$ cat src/rtl/permute_pkg.sv
// ---------------------------------------------------------------------------
// permute_pkg
// Shared definitions for the permutation sequencer:
//   - default geometry (lanes per slice line, slice lines per round, rounds)
//   - fixed index port widths
//   - FSM state encoding
//   - saturating increment helper for the optional stall statistics
// ---------------------------------------------------------------------------
package permute_pkg;

    localparam int LANES_DEF  = 25;
    localparam int SLICES_DEF = 64;
    localparam int ROUNDS_DEF = 24;

    localparam int LANE_W  = 5;
    localparam int SLICE_W = 6;
    localparam int ROUND_W = 5;
    localparam int STALL_W = 16;

    typedef enum logic [1:0] {
        ST_IDLE = 2'd0,
        ST_RUN  = 2'd1,
        ST_DONE = 2'd2
    } state_t;

    // Increment that sticks at all-ones instead of wrapping.
    function automatic logic [STALL_W-1:0] sat_inc(input logic [STALL_W-1:0] v);
        return (v == {STALL_W{1'b1}}) ? v : v + 16'd1;
    endfunction

endpackage

$ cat src/rtl/permute_ring_counter.sv
// ---------------------------------------------------------------------------
// permute_ring_counter
// Modulo-MODULUS counter with synchronous clear, count enable and carry-out.
// Ports:
//   clk      - clock, rising edge
//   rst      - asynchronous active-high reset (value -> 0)
//   i_clr    - synchronous clear to 0 (has priority over i_inc)
//   i_inc    - count enable
//   o_value  - current count, 0..MODULUS-1
//   o_carry  - i_inc while at MODULUS-1 (the wrap cycle), combinational
// ---------------------------------------------------------------------------
module permute_ring_counter #(
    parameter int MODULUS = 25,
    parameter int WIDTH   = 5
) (
    input  logic             clk,
    input  logic             rst,
    input  logic             i_clr,
    input  logic             i_inc,
    output logic [WIDTH-1:0] o_value,
    output logic             o_carry
);

    logic [WIDTH-1:0] r_value;
    logic             w_at_max;

    assign w_at_max = (r_value == WIDTH'(MODULUS - 1));
    assign o_carry  = i_inc & w_at_max;
    assign o_value  = r_value;

    always_ff @(posedge clk or posedge rst) begin
        if (rst) begin
            r_value <= '0;
        end else if (i_clr) begin
            r_value <= '0;
        end else if (i_inc) begin
            r_value <= w_at_max ? '0 : r_value + WIDTH'(1);
        end
    end

endmodule

$ cat src/rtl/permute_sequencer.sv
// ---------------------------------------------------------------------------
// permute_sequencer
// Walks a bit-serial permutation: LANES bits per slice line, SLICES lines per
// round, ROUNDS rounds. Each accepted upstream bit produces one en strobe and
// advances the lane/slice/round counters (three chained ring counters).
//
// Optional feature (macro PERMUTE_SEQ_STALL_STATS_EN): adds output stall_cnt,
// a saturating count of RUN cycles in which src_valid was low.
//
// Ports:
//   clk        - clock, rising edge
//   rst        - asynchronous active-high reset
//   start      - level-sampled run request, honoured only in IDLE
//   src_valid  - upstream bit available this cycle
//   en         - transfer strobe (RUN and src_valid)
//   lane_idx   - current lane     0..LANES-1
//   slice_idx  - current slice    0..SLICES-1
//   round_idx  - current round    0..ROUNDS-1
//   co_c25     - transfer on the last lane
//   co_c64     - transfer on the last slice line
//   busy       - high in RUN and DONE
//   done       - single-cycle completion pulse
//   stall_cnt  - (macro only) stalled RUN cycles, saturating
// ---------------------------------------------------------------------------
module permute_sequencer
    import permute_pkg::*;
#(
    parameter int LANES  = LANES_DEF,
    parameter int SLICES = SLICES_DEF,
    parameter int ROUNDS = ROUNDS_DEF
) (
    input  logic               clk,
    input  logic               rst,
    input  logic               start,
    input  logic               src_valid,
    output logic               en,
    output logic [LANE_W-1:0]  lane_idx,
    output logic [SLICE_W-1:0] slice_idx,
    output logic [ROUND_W-1:0] round_idx,
    output logic               co_c25,
    output logic               co_c64,
    output logic               busy,
    output logic               done
`ifdef PERMUTE_SEQ_STALL_STATS_EN
    ,
    output logic [STALL_W-1:0] stall_cnt
`endif
);

    state_t r_state;
    state_t w_state_next;

    logic w_en;
    logic w_clr;
    logic w_lane_carry;
    logic w_slice_carry;
    logic w_round_carry;

    assign w_en  = (r_state == ST_RUN) & src_valid;
    assign w_clr = (r_state == ST_IDLE) & start;

    assign en     = w_en;
    assign co_c25 = w_lane_carry;
    // Fires on every transfer of the last slice line, not only its wrap.
    assign co_c64 = w_en & (slice_idx == SLICE_W'(SLICES - 1));

    permute_ring_counter #(
        .MODULUS (LANES),
        .WIDTH   (LANE_W)
    ) u_lane_cnt (
        .clk     (clk),
        .rst     (rst),
        .i_clr   (w_clr),
        .i_inc   (w_en),
        .o_value (lane_idx),
        .o_carry (w_lane_carry)
    );

    permute_ring_counter #(
        .MODULUS (SLICES),
        .WIDTH   (SLICE_W)
    ) u_slice_cnt (
        .clk     (clk),
        .rst     (rst),
        .i_clr   (w_clr),
        .i_inc   (w_lane_carry),
        .o_value (slice_idx),
        .o_carry (w_slice_carry)
    );

    // Round carry is the final transfer of the permutation: last lane,
    // last slice line and last round all at once. All three counters wrap
    // to 0 on that transfer, which is the value they hold in IDLE.
    permute_ring_counter #(
        .MODULUS (ROUNDS),
        .WIDTH   (ROUND_W)
    ) u_round_cnt (
        .clk     (clk),
        .rst     (rst),
        .i_clr   (w_clr),
        .i_inc   (w_slice_carry),
        .o_value (round_idx),
        .o_carry (w_round_carry)
    );

    always_ff @(posedge clk or posedge rst) begin
        if (rst) begin
            r_state <= ST_IDLE;
        end else begin
            r_state <= w_state_next;
        end
    end

    always_comb begin
        w_state_next = r_state;
        busy         = 1'b0;
        done         = 1'b0;
        case (r_state)
            ST_IDLE: begin
                if (start) begin
                    w_state_next = ST_RUN;
                end
            end
            ST_RUN: begin
                busy = 1'b1;
                if (w_round_carry) begin
                    w_state_next = ST_DONE;
                end
            end
            ST_DONE: begin
                busy         = 1'b1;
                done         = 1'b1;
                w_state_next = ST_IDLE;
            end
            default: begin
                w_state_next = ST_IDLE;
            end
        endcase
    end

`ifdef PERMUTE_SEQ_STALL_STATS_EN
    logic [STALL_W-1:0] r_stall_cnt;

    always_ff @(posedge clk or posedge rst) begin
        if (rst) begin
            r_stall_cnt <= '0;
        end else if (w_clr) begin
            r_stall_cnt <= '0;
        end else if ((r_state == ST_RUN) && !src_valid) begin
            r_stall_cnt <= sat_inc(r_stall_cnt);
        end
    end

    assign stall_cnt = r_stall_cnt;
`endif

endmodule

$ cat config.mk
export PLATFORM = ihp-sg13g2
export DESIGN_NAME = permute_sequencer
export DESIGN_NICKNAME = d
export VERILOG_FILES = /design/src/rtl/permute_pkg.sv /design/src/rtl/permute_ring_counter.sv /design/src/rtl/permute_sequencer.sv
export SDC_FILE = /design/constraint.sdc
export NUM_CORES = 1
export LEC_CHECK = 0
export ABC_AREA = 1
export BUFFER_PORTS_ARGS = -buffer_cell sg13g2_buf_2
export CAP_MARGIN = 5
export CORE_ASPECT_RATIO = 0.75
export CORE_MARGIN = 20
export CORE_UTILIZATION = 30
export CTS_CLUSTER_SIZE = 5
export DETAILED_ROUTE_END_ITERATION = 7
export GPL_TIMING_DRIVEN = 0
export PLACE_DENSITY = 0.55
export REMOVE_ABC_BUFFERS = 1
export SETUP_SLACK_MARGIN = 0.1
export SLEW_MARGIN = 10
export SYNTH_ARGS = -nofsm -noshare
export SYNTH_HDL_FRONTEND = slang
export SYNTH_SLANG_ARGS = --single-unit
$ cat constraint.sdc
create_clock -name clk -period 1.2 [get_ports clk]
set_clock_uncertainty 0.1 [all_clocks]
set_input_delay 0.12 -clock clk [delete_from_list [all_inputs] [get_ports clk]]
set_output_delay 0.12 -clock clk [all_outputs]
set_load 0.005 [all_outputs]
==> flow_summary.json, run 1 <==
{
  "required_ns": 1.17,
  "status": "complete, no violations",
  "drv_fanout": 0,
  "setup.worst_path.class": "flip-flop to flip-flop",
  "final_area_um2": 2402,
  "nets": 189,
  "core_area_um2": 5737,
  "cp-startpoint": "u_slice_cnt.o_value[1]",
  "r2r_end": "r_state[1]",
  "seq_area_frac_synth": 0.4899,
  "cts_root_buf": "buf_4",
  "die_width_um": 129.4,
  "end_kind": "flip-flop",
  "clock.fmax_mhz": 900.4,
  "drt_pass1_iterations": 4,
  "fin_crit_sh": 0.9255,
  "grt_pass1_wl_mm": 5.875,
  "ios": 25,
  "synth_area_um2": 1800,
  "start_util": 0.3137,
  "clkTransAtPathRegs_ns": 0.04,
  "fin_cells": 185,
  "power.leakage_nw": 217.6,
  "final_common_cell": "buf_2",
  "cts.path.max_buffers": 2,
  "p_sw_w": 0.0003242,
  "taps": 0,
  "finalHoldViolCount": 0,
  "placed_area_um2": 2030,
  "dp.cells": 154,
  "grt_setup_unrepaired": "yes",
  "cp_data_arrival_time_ns": 1.08,
  "die-area_um2": 13860,
  "slew_violations": 0,
  "combPwrFrac": 0.179,
  "relSlewSlack": 0.9060,
  "start_kind": "flip-flop",
  "gp_congestion": 0.4818,
  "drc_errors": 0,
  "setup_viol": 0,
  "fin_total_pwr_w": 0.001589,
  "ys_ff_latch": 18,
  "overflow": 0,
  "fin_setup_tns_ns": 0,
  "power_density_nw_per_um2": 661.5,
  "cts.sinks": 18,
  "grt_start_max_net_pins": 9,
  "dp_hpwl_mm": 2.766,
  "h-tree-depth": 2,
  "numCtsBuffers": 5,
  "n_antenna_cell": 0,
  "ys_warn_count": 1,
  "wl_mm": 3.852,
  "r2r_cells": 7,
  "drtAntennaViolNets": 0,
  "multi_input_area_um2": 854.6,
  "peakVddDrop_mv": 5.611,
  "syn_avg_cell_area_um2": 14.28,
  "rr_startpoint": "u_slice_cnt.o_value[1]",
  "grtUsageTotal": 0.03912,
  "syn_to_final_growth_pct": 33.47,
  "sw_frac_of_total": 0.2040,
  "layout_common_cells": "buf_2, buf_1, nand2_1",
  "crit_path_end": "r_state[1]",
  "drtIter0Drc": 57,
  "worstSkewPairLatency_ns": 0.18,
  "die_height_um": 107.1,
  "fillerInstances": 381,
  "drive_above_1_share": 0.3405,
  "regToRegSetupSlack_ns": 0.09,
  "antenna_found_initial": 0,
  "yosys.cell_types.count": 20,
  "cts_tree": "done",
  "fp-row-count": 17,
  "cp_max_fo": 6,
  "synth-main-ff-cell": "dfrbpq_1",
  "p_clk_frac": 0.184,
  "wl_per_cell_um": 20.82,
  "worst_pin_slew_ns": 0.2357,
  "seqCellArea_um2": 896.3,
  "drt-vias-per-instance": 5.249,
  "internal_power_w": 0.001265,
  "vias": 971,
  "port_buffers": 24,
  "fin_crit_ns": 1.111,
  "syn_inst": 126,
  "drv_cap": 0,
  "seq_power_share": 0.636,
  "grt_pass1_vias": 992,
  "hold_class": "input port to asynchronous set/reset pin"
}
## registers in the layout, summed over array words and instances (netlist names)
register / count
r_state: 2
u_lane_cnt.o_value: 5
u_round_cnt.o_value: 5
u_slice_cnt.o_value: 6
## layer usage
metal | global-route usage | wire length, um
Metal5 | 0 | 0
Metal4 | 0 | 24
Metal3 | 0.06060 | 1607
Metal2 | 0.1011 | 2220
## kinds of logic (layout without fill, tap and decap cells)
logic type / Yosys count / after routing / synth area share
buf+inv: 16 / 75 / 0.06351
compound gates: 9 / 9 / 0.04839
simple gates: 79 / 79 / 0.3659
xor+xnor: 4 / 4 / 0.03226
flops: 18 / 18 / 0.4899
## stage by stage
stage / util / setup slack (ns) / hold WS, ns
2_1_floorplan: - / 0.07461 / 0.1820
3_5_place_dp: 0.3539 / -0.1374 / 0.2039
3_3_place_gp: 0.3450 / -0.2718 / 0.1998
6_report: 0.4187 / 0.08942 / 0.1058
5_1_grt: 0.4187 / 0.01755 / 0.09430
4_1_cts: 0.3890 / 0.1079 / 0.09596
## worst min-delay path by stage
stage | to | slack (ns) | start | cells after the start
4_1_cts | u_round_cnt.o_value[4] | 0.1 | rst | 2
2_1_floorplan | lane_idx[2] | 0.18 | u_lane_cnt.o_value[2] | 0
3_3_place_gp | u_round_cnt.o_value[4] | 0.20 | u_round_cnt.o_value[4] | 2
5_1_grt | u_slice_cnt.o_value[2] | 0.09 | rst | 2
6_report | u_slice_cnt.o_value[2] | 0.11 | rst | 2
3_5_place_dp | u_lane_cnt.o_value[3] | 0.20 | u_lane_cnt.o_value[3] | 2
## power groups by stage
| stage | combinational [W] | clock [W] | sequential, W |
|---|---|---|---|
| finish | 0.000285 | 0.000293 | 0.00101 |
| global route | 0.000323 | 0.000334 | 0.00102 |
| CTS | 0.000258 | 0.000302 | 0.000998 |
| detailed placement | 0.000248 | 0 | 0.00100 |
| global placement | 0.000243 | 0 | 0.000999 |
| floorplan | 0.000134 | 0 | 0.000997 |
## final cells by class
type	count	share of cell area
inverters	13	0.03323
clock inverters	2	0.004532
repair buffers	55	0.2032
clock buffers	5	0.03021
flip-flops and latches	18	0.3731
multi-input cells	92	0.3557
## synth_stat cells (2+ instances only)
master / count / area, um^2
xnor2_1: 2 / 29.03
nor2b_2: 2 / 25.40
nand3b_1: 3 / 38.10
a21oi_1: 5 / 45.36
nand3_1: 14 / 127.0
nor3_1: 4 / 36.29
buf_1: 2 / 14.52
o21ai_1: 3 / 27.22
inv_1: 12 / 65.32
nor2_1: 16 / 116.1
xor2_1: 2 / 29.03
nand2b_1: 4 / 36.29
dfrbpq_1: 18 / 881.8
nand2_2: 2 / 21.77
nand2_1: 29 / 210.5
nor2b_1: 4 / 36.29
## worst max-delay path, cell delays in order (launching register included)
cell      delay, ns
dfrbpq_2       0.20
buf_1          0.09
buf_1          0.08
nand3_1        0.10
nor3_2         0.16
nand2_2        0.14
buf_1          0.10
nor2b_1        0.04
## what timing repair did
action,4_1_cts,5_1_grt
gates resized for setup,13,20
hold buffers,0,0
setup buffers,9,15
pin swaps,2,9
endpoints found under the setup margin,18,18
cloned,0,0
(Power assumes the default switching activity.)
==> inputs of run 2 (changes only) <==
--- a/config.mk
+++ b/config.mk
@@ -14,10 +14,10 @@
 export CTS_CLUSTER_SIZE = 5
 export DETAILED_ROUTE_END_ITERATION = 7
 export GPL_TIMING_DRIVEN = 0
-export PLACE_DENSITY = 0.55
+export PLACE_DENSITY = 0.58
 export REMOVE_ABC_BUFFERS = 1
 export SETUP_SLACK_MARGIN = 0.1
-export SLEW_MARGIN = 10
+export SLEW_MARGIN = 20
 export SYNTH_ARGS = -nofsm -noshare
 export SYNTH_HDL_FRONTEND = slang
 export SYNTH_SLANG_ARGS = --single-unit
==> constraint.sdc (replaced) <==
create_clock -name clk -period 1.2 [get_ports clk]
set_clock_uncertainty 0.1 [all_clocks]
set_input_delay 0 -clock clk [delete_from_list [all_inputs] [get_ports clk]]
set_output_delay 0 -clock clk [all_outputs]
set_load 0.005 [all_outputs]
==> run 2 against run 1 <==
Utilization down 1.7 points. Critical path depth up 2. Non-clock buffer count down 10. Worst setup slack better by 0.041 ns. Routed wire length down 4.2%. Final area down 4.2%. Combinational power down 7.7%. Total power down 2.1%. Final cell count down 5.4%. Sequential share of layout area up 1.2 points. Register-to-register slack better by 0.04 ns.
==> flow_summary.json, run 2 (synthesis gave the netlist of run 1 again) <==
{
  "layout_common_cells": "nand2_1, buf_2, buf_1, dfrbpq_1, nand3_1",
  "grt_pass1_vias": 962,
  "grtUsageTotal": 0.03973,
  "setup.worst_path.class": "flip-flop to flip-flop",
  "nets": 179,
  "drv_fanout": 0,
  "p_clk_frac": 0.190,
  "cp_data_arrival_time_ns": 1.04,
  "taps": 0,
  "status": "complete, no violations",
  "r2r_cells": 9,
  "drv_cap": 0,
  "hold_class": "input port to flip-flop",
  "core_area_um2": 5737,
  "dp_hpwl_mm": 2.850,
  "cp-startpoint": "r_state[1]",
  "required_ns": 1.17,
  "grt_busiest_layer": "Metal2",
  "die-area_um2": 13860,
  "seq_power_share": 0.641,
  "largest_register_ffs": 6,
  "fin_crit_sh": 0.8915,
  "setup_viol": 0,
  "relSlewSlack": 0.9088,
  "fin_crit_ns": 1.070,
  "internal_power_w": 0.001247,
  "drt-vias-per-instance": 5.446,
  "slew_violations": 0,
  "timing.final.ws_setup_ns": 0.1302,
  "drive_above_1_share": 0.2914,
  "drtIter0Drc": 44,
  "start_util": 0.3137,
  "die_height_um": 107.1,
  "cp_max_fo": 8,
  "syn_to_final_growth_pct": 27.92,
  "worst_pin_slew_ns": 0.2288,
  "numCtsBuffers": 5,
  "clock.fmax_mhz": 934.8,
  "vias": 953,
  "crit_path_end": "u_lane_cnt.o_value[4]",
  "grt_setup_unrepaired": "yes",
  "clkTransAtPathRegs_ns": 0.04,
  "wl_per_cell_um": 21.08,
  "port_buffers": 24,
  "place_ws_ns": -0.1138,
  "ios": 25,
  "overflow": 0,
  "cts_tree": "done",
  "peakVddDrop_mv": 4.440,
  "h-tree-depth": 2,
  "postLayoutCoreUtil": 0.4013,
  "regToRegSetupSlack_ns": 0.13,
  "r2r_end": "u_lane_cnt.o_value[4]",
  "fp-row-count": 17,
  "drtAntennaViolNets": 0,
  "fin_setup_tns_ns": 0,
  "die_width_um": 129.4,
  "n_antenna_cell": 0,
  "rr_startpoint": "r_state[1]",
  "cts.path.max_buffers": 2,
  "cts_root_buf": "buf_4",
  "grt_pass1_wl_mm": 5.896,
  "p_sw_w": 0.0003085,
  "combPwrFrac": 0.169,
  "drc_errors": 0,
  "final_common_cell": "nand2_1",
  "gp_congestion": 0.4873,
  "grt_start_max_net_pins": 9,
  "use_metal3": 0.06748,
  "sw_frac_of_total": 0.1983,
  "grt_util_metal4": 0,
  "fin_total_pwr_w": 0.001556,
  "power.leakage_nw": 223.0,
  "power_density_nw_per_um2": 675.8,
  "metal2_usage": 0.09475,
  "start_kind": "flip-flop",
  "final_area_um2": 2302,
  "finalHoldViolCount": 0,
  "placed_area_um2": 2023,
  "wl_mm": 3.689,
  "drt_pass1_iterations": 4,
  "antenna_found_initial": 0,
  "cts.sinks": 18,
  "end_kind": "flip-flop",
  "worstSkewPairLatency_ns": 0.19
}
## run 2: cell count changes in the layout (fill, tap and decap cells not counted)
| cell | change |
|---|---|
| dfrbpq_2 | -5 |
| dfrbpq_1 | +5 |
| nor2_1 | +3 |
| nor2_2 | -3 |
| buf_4 | +2 |
| nand2_2 | -3 |
| buf_8 | -1 |
| dlygate4sd3_1 | +1 |
| buf_1 | -10 |
| buf_2 | -2 |
| nand2_1 | +3 |
## run 2: power groups by stage
stage	logic, W	clock network (W)	registers, W
6_report	0.000263	0.000296	0.000997
5_1_grt	0.000301	0.000335	0.00101
4_1_cts	0.000259	0.000305	0.000993
3_5_place_dp	0.000249	0	0.00100
3_3_place_gp	0.000243	0	0.000999
2_1_floorplan	0.000134	0	0.000997
## run 2: worst max-delay path, stage by stage (launching register included)
cell      delay (ns)
dfrbpq_2        0.19
inv_4           0.03
nand2_2         0.06
nor2b_2         0.09
nor2b_2         0.15
buf_4           0.13
nor2_2          0.06
buf_1           0.07
nand3_1         0.03
nand2_1         0.05
## run 2: cell type report
class	instances	area (um^2)
clock buffer	5	72.58
sequential	18	887.2
timing repair buffer	45	419.1
clock inverter	2	10.89
fill	389	3435
inverter	13	79.83
multi-input combinational	92	832.8
## run 2: worst min-delay path by stage
stage,end,start,cells after the start,slack [ns]
global route,u_lane_cnt.o_value[2],src_valid,5,0.1
global placement,lane_idx[2],u_lane_cnt.o_value[2],1,0.14
floorplan,en,src_valid,1,-0.005
detailed placement,lane_idx[2],u_lane_cnt.o_value[2],1,0.14
CTS,u_slice_cnt.o_value[3],start,5,0.08
finish,u_lane_cnt.o_value[2],src_valid,5,0.09
## run 2: timing repair
action | CTS | global route
setup buffers | 6 | 8
endpoints found under the hold margin | 3 | 0
hold buffers | 1 | 0
setup endpoints to repair | 16 | 17
gates resized for setup | 9 | 13
pin swaps | 3 | 6
## run 2: per-stage QoR
stage | instances | hold slack [ns]
floorplan | 123 | -0.004792
global placement | 147 | 0.1377
detailed placement | 153 | 0.1389
CTS | 167 | 0.08168
global route | 175 | 0.09848
finish | 175 | 0.09088
## run 2: metal layers
metal / share of wire / routed length (um)
Metal2: 0.52 / 1905
Metal3: 0.47 / 1749
Metal4: 0.0084 / 31
Metal5: 0.00054 / 2
==> inputs of run 3 (changes only) <==
==> constraint.sdc (replaced) <==
create_clock -name clk -period 1.2 [get_ports clk]
set_clock_uncertainty 0.1 [all_clocks]
set_input_delay 0.24 -clock clk [delete_from_list [all_inputs] [get_ports clk]]
set_output_delay 0.24 -clock clk [all_outputs]
set_load 0.005 [all_outputs]
==> run 3 against run 2 <==
Total power is 2.8% higher. Largest cell class unchanged. Critical endpoint is now co_c25. Largest power group unchanged. Sequential cell count stayed put. Routed wire length is 8.3% higher. Non-clock buffer count is 7 higher.
==> flow_summary.json, run 3 (synthesis gave the netlist of run 1 again) <==
{
  "status": "complete, no violations",
  "relSlewSlack": 0.9071,
  "setup_viol": 0,
  "ios": 25,
  "fin_crit_sh": 0.9690,
  "die-area_um2": 13860,
  "n_antenna_cell": 0,
  "end_kind": "output pin",
  "cp_data_arrival_time_ns": 0.82,
  "power.leakage_nw": 216.3,
  "peakVddDrop_mv": 3.836,
  "drv_cap": 0,
  "vias": 971,
  "cp_max_fo": 2,
  "drv_fanout": 0,
  "core_area_um2": 5737,
  "drt_pass1_iterations": 4,
  "antenna_found_initial": 0,
  "dp_hpwl_mm": 2.850,
  "worst_pin_slew_ns": 0.2330,
  "power_density_nw_per_um2": 647.8,
  "fin_crit_ns": 1.163,
  "hold_start": "u_slice_cnt.o_value[4]",
  "overflow": 0,
  "regToRegSetupSlack_ns": 0.05,
  "final_common_cell": "buf_2",
  "grt_pass1_vias": 998,
  "clock.fmax_mhz": 860.0,
  "drtAntennaViolNets": 0,
  "required_ns": 0.86,
  "cts_root_buf": "buf_4",
  "worstSkewPairLatency_ns": 0.19,
  "r2r_cells": 11,
  "grtUsageTotal": 0.04208,
  "grt_setup_unrepaired": "yes",
  "hold_class": "flip-flop to flip-flop",
  "h-tree-depth": 2,
  "fin_cells": 182,
  "gp_congestion": 0.4873,
  "dp.cells": 153,
  "layout_common_cells": "buf_2, nand2_1, buf_1",
  "wl_per_cell_um": 21.95,
  "slew_violations": 0,
  "cts_tree": "done",
  "r2r_end": "u_slice_cnt.o_value[5]",
  "fp-row-count": 17,
  "grt_pass1_wl_mm": 6.213,
  "hold_depth": 2,
  "nets": 186,
  "start_util": 0.3137,
  "die_height_um": 107.1,
  "fin_total_pwr_w": 0.001600,
  "setup.worst_path.class": "flip-flop to output pin",
  "fillerInstances": 379,
  "clkTransAtPathRegs_ns": 0.04,
  "fin_setup_tns_ns": 0,
  "drc_errors": 0,
  "cts.sinks": 18,
  "cts.path.max_buffers": 2,
  "drtIter0Drc": 44,
  "numCtsBuffers": 5,
  "drive_above_1_share": 0.4121,
  "finalHoldViolCount": 0,
  "taps": 0,
  "rr_startpoint": "r_state[1]",
  "wl_mm": 3.995,
  "start_kind": "flip-flop",
  "hold_path_end": "u_slice_cnt.o_value[4]",
  "die_width_um": 129.4,
  "largest_register_ffs": 6,
  "port_buffers": 24,
  "syn_to_final_growth_pct": 37.20,
  "drt-vias-per-instance": 5.335,
  "hold_buffers": 0,
  "grt_start_max_net_pins": 9
}
-- run 3: changes by cell type in the layout (fill, tap and decap cells not counted), sizes merged --
cell	previous run	this run
buf	49	57
dlygate4sd3	1	0
-- run 3: stage by stage --
| stage | hold WS, ns | setup slack, ns | utilization | area (um^2) |
|---|---|---|---|---|
| finish | 0.2083 | 0.03716 | 0.4304 | 2469 |
| global route | 0.2167 | -0.03176 | 0.4304 | 2469 |
| CTS | 0.2114 | 0.02463 | 0.4007 | 2299 |
| detailed placement | 0.2003 | -0.1836 | 0.3526 | 2023 |
| global placement | 0.1928 | -0.3502 | 0.3450 | 1980 |
| floorplan | 0.1881 | 0.04059 | - | 1762 |
-- run 3: worst max path at each step --
| stage | to | slack, ns | from | cells after the start |
|---|---|---|---|---|
| 4_1_cts | co_c25 | 0.02 | u_lane_cnt.o_value[2] | 6 |
| 2_1_floorplan | u_lane_cnt.o_value[4] | 0.04 | start | 4 |
| 3_5_place_dp | u_lane_cnt.o_value[3] | -0.18 | start | 8 |
| 5_1_grt | co_c25 | -0.03 | r_state[1] | 6 |
| 6_report | co_c25 | 0.04 | r_state[1] | 6 |
| 3_3_place_gp | u_slice_cnt.o_value[4] | -0.35 | start | 6 |
-- run 3: cell type report --
type	count	area [um^2]	area share
clock inverters	2	10.89	0.004409
multi-input cells	92	880.0	0.3564
repair buffers	52	518.9	0.2101
clock buffers	5	72.58	0.02939
inverters	13	88.91	0.03600
flip-flops and latches	18	898.1	0.3637
-- run 3: routing by layer --
metal	track usage	vias up	wire length, um
Metal3	0.07251	8	1850
Metal5	0	-	10
Metal2	0.09898	429	2109
Metal4	0	2	25
Metal1	-	532	-
-- run 3: power by group --
part	total, W	internal (W)	switching [W]
Sequential	0.00101	0.000952	0.0000533
Clock	0.000297	0.000158	0.000139
Combinational	0.000297	0.000163	0.000134
Total	0.00160	0.00127	0.000327
-- run 3: worst max-delay path: stages, from the launching register on --
cell	delay, ns
dfrbpq_2	0.19
inv_4	0.03
nand2_2	0.06
nor2b_2	0.07
nor2b_2	0.14
buf_8	0.09
buf_8	0.06
-- run 3: timing repair --
| action | in CTS | in global routing |
|---|---|---|
| setup buffers | 14 | 8 |
| pin swaps | 6 | 7 |
| resized for setup | 23 | 28 |
| setup endpoints to repair | 17 | 22 |
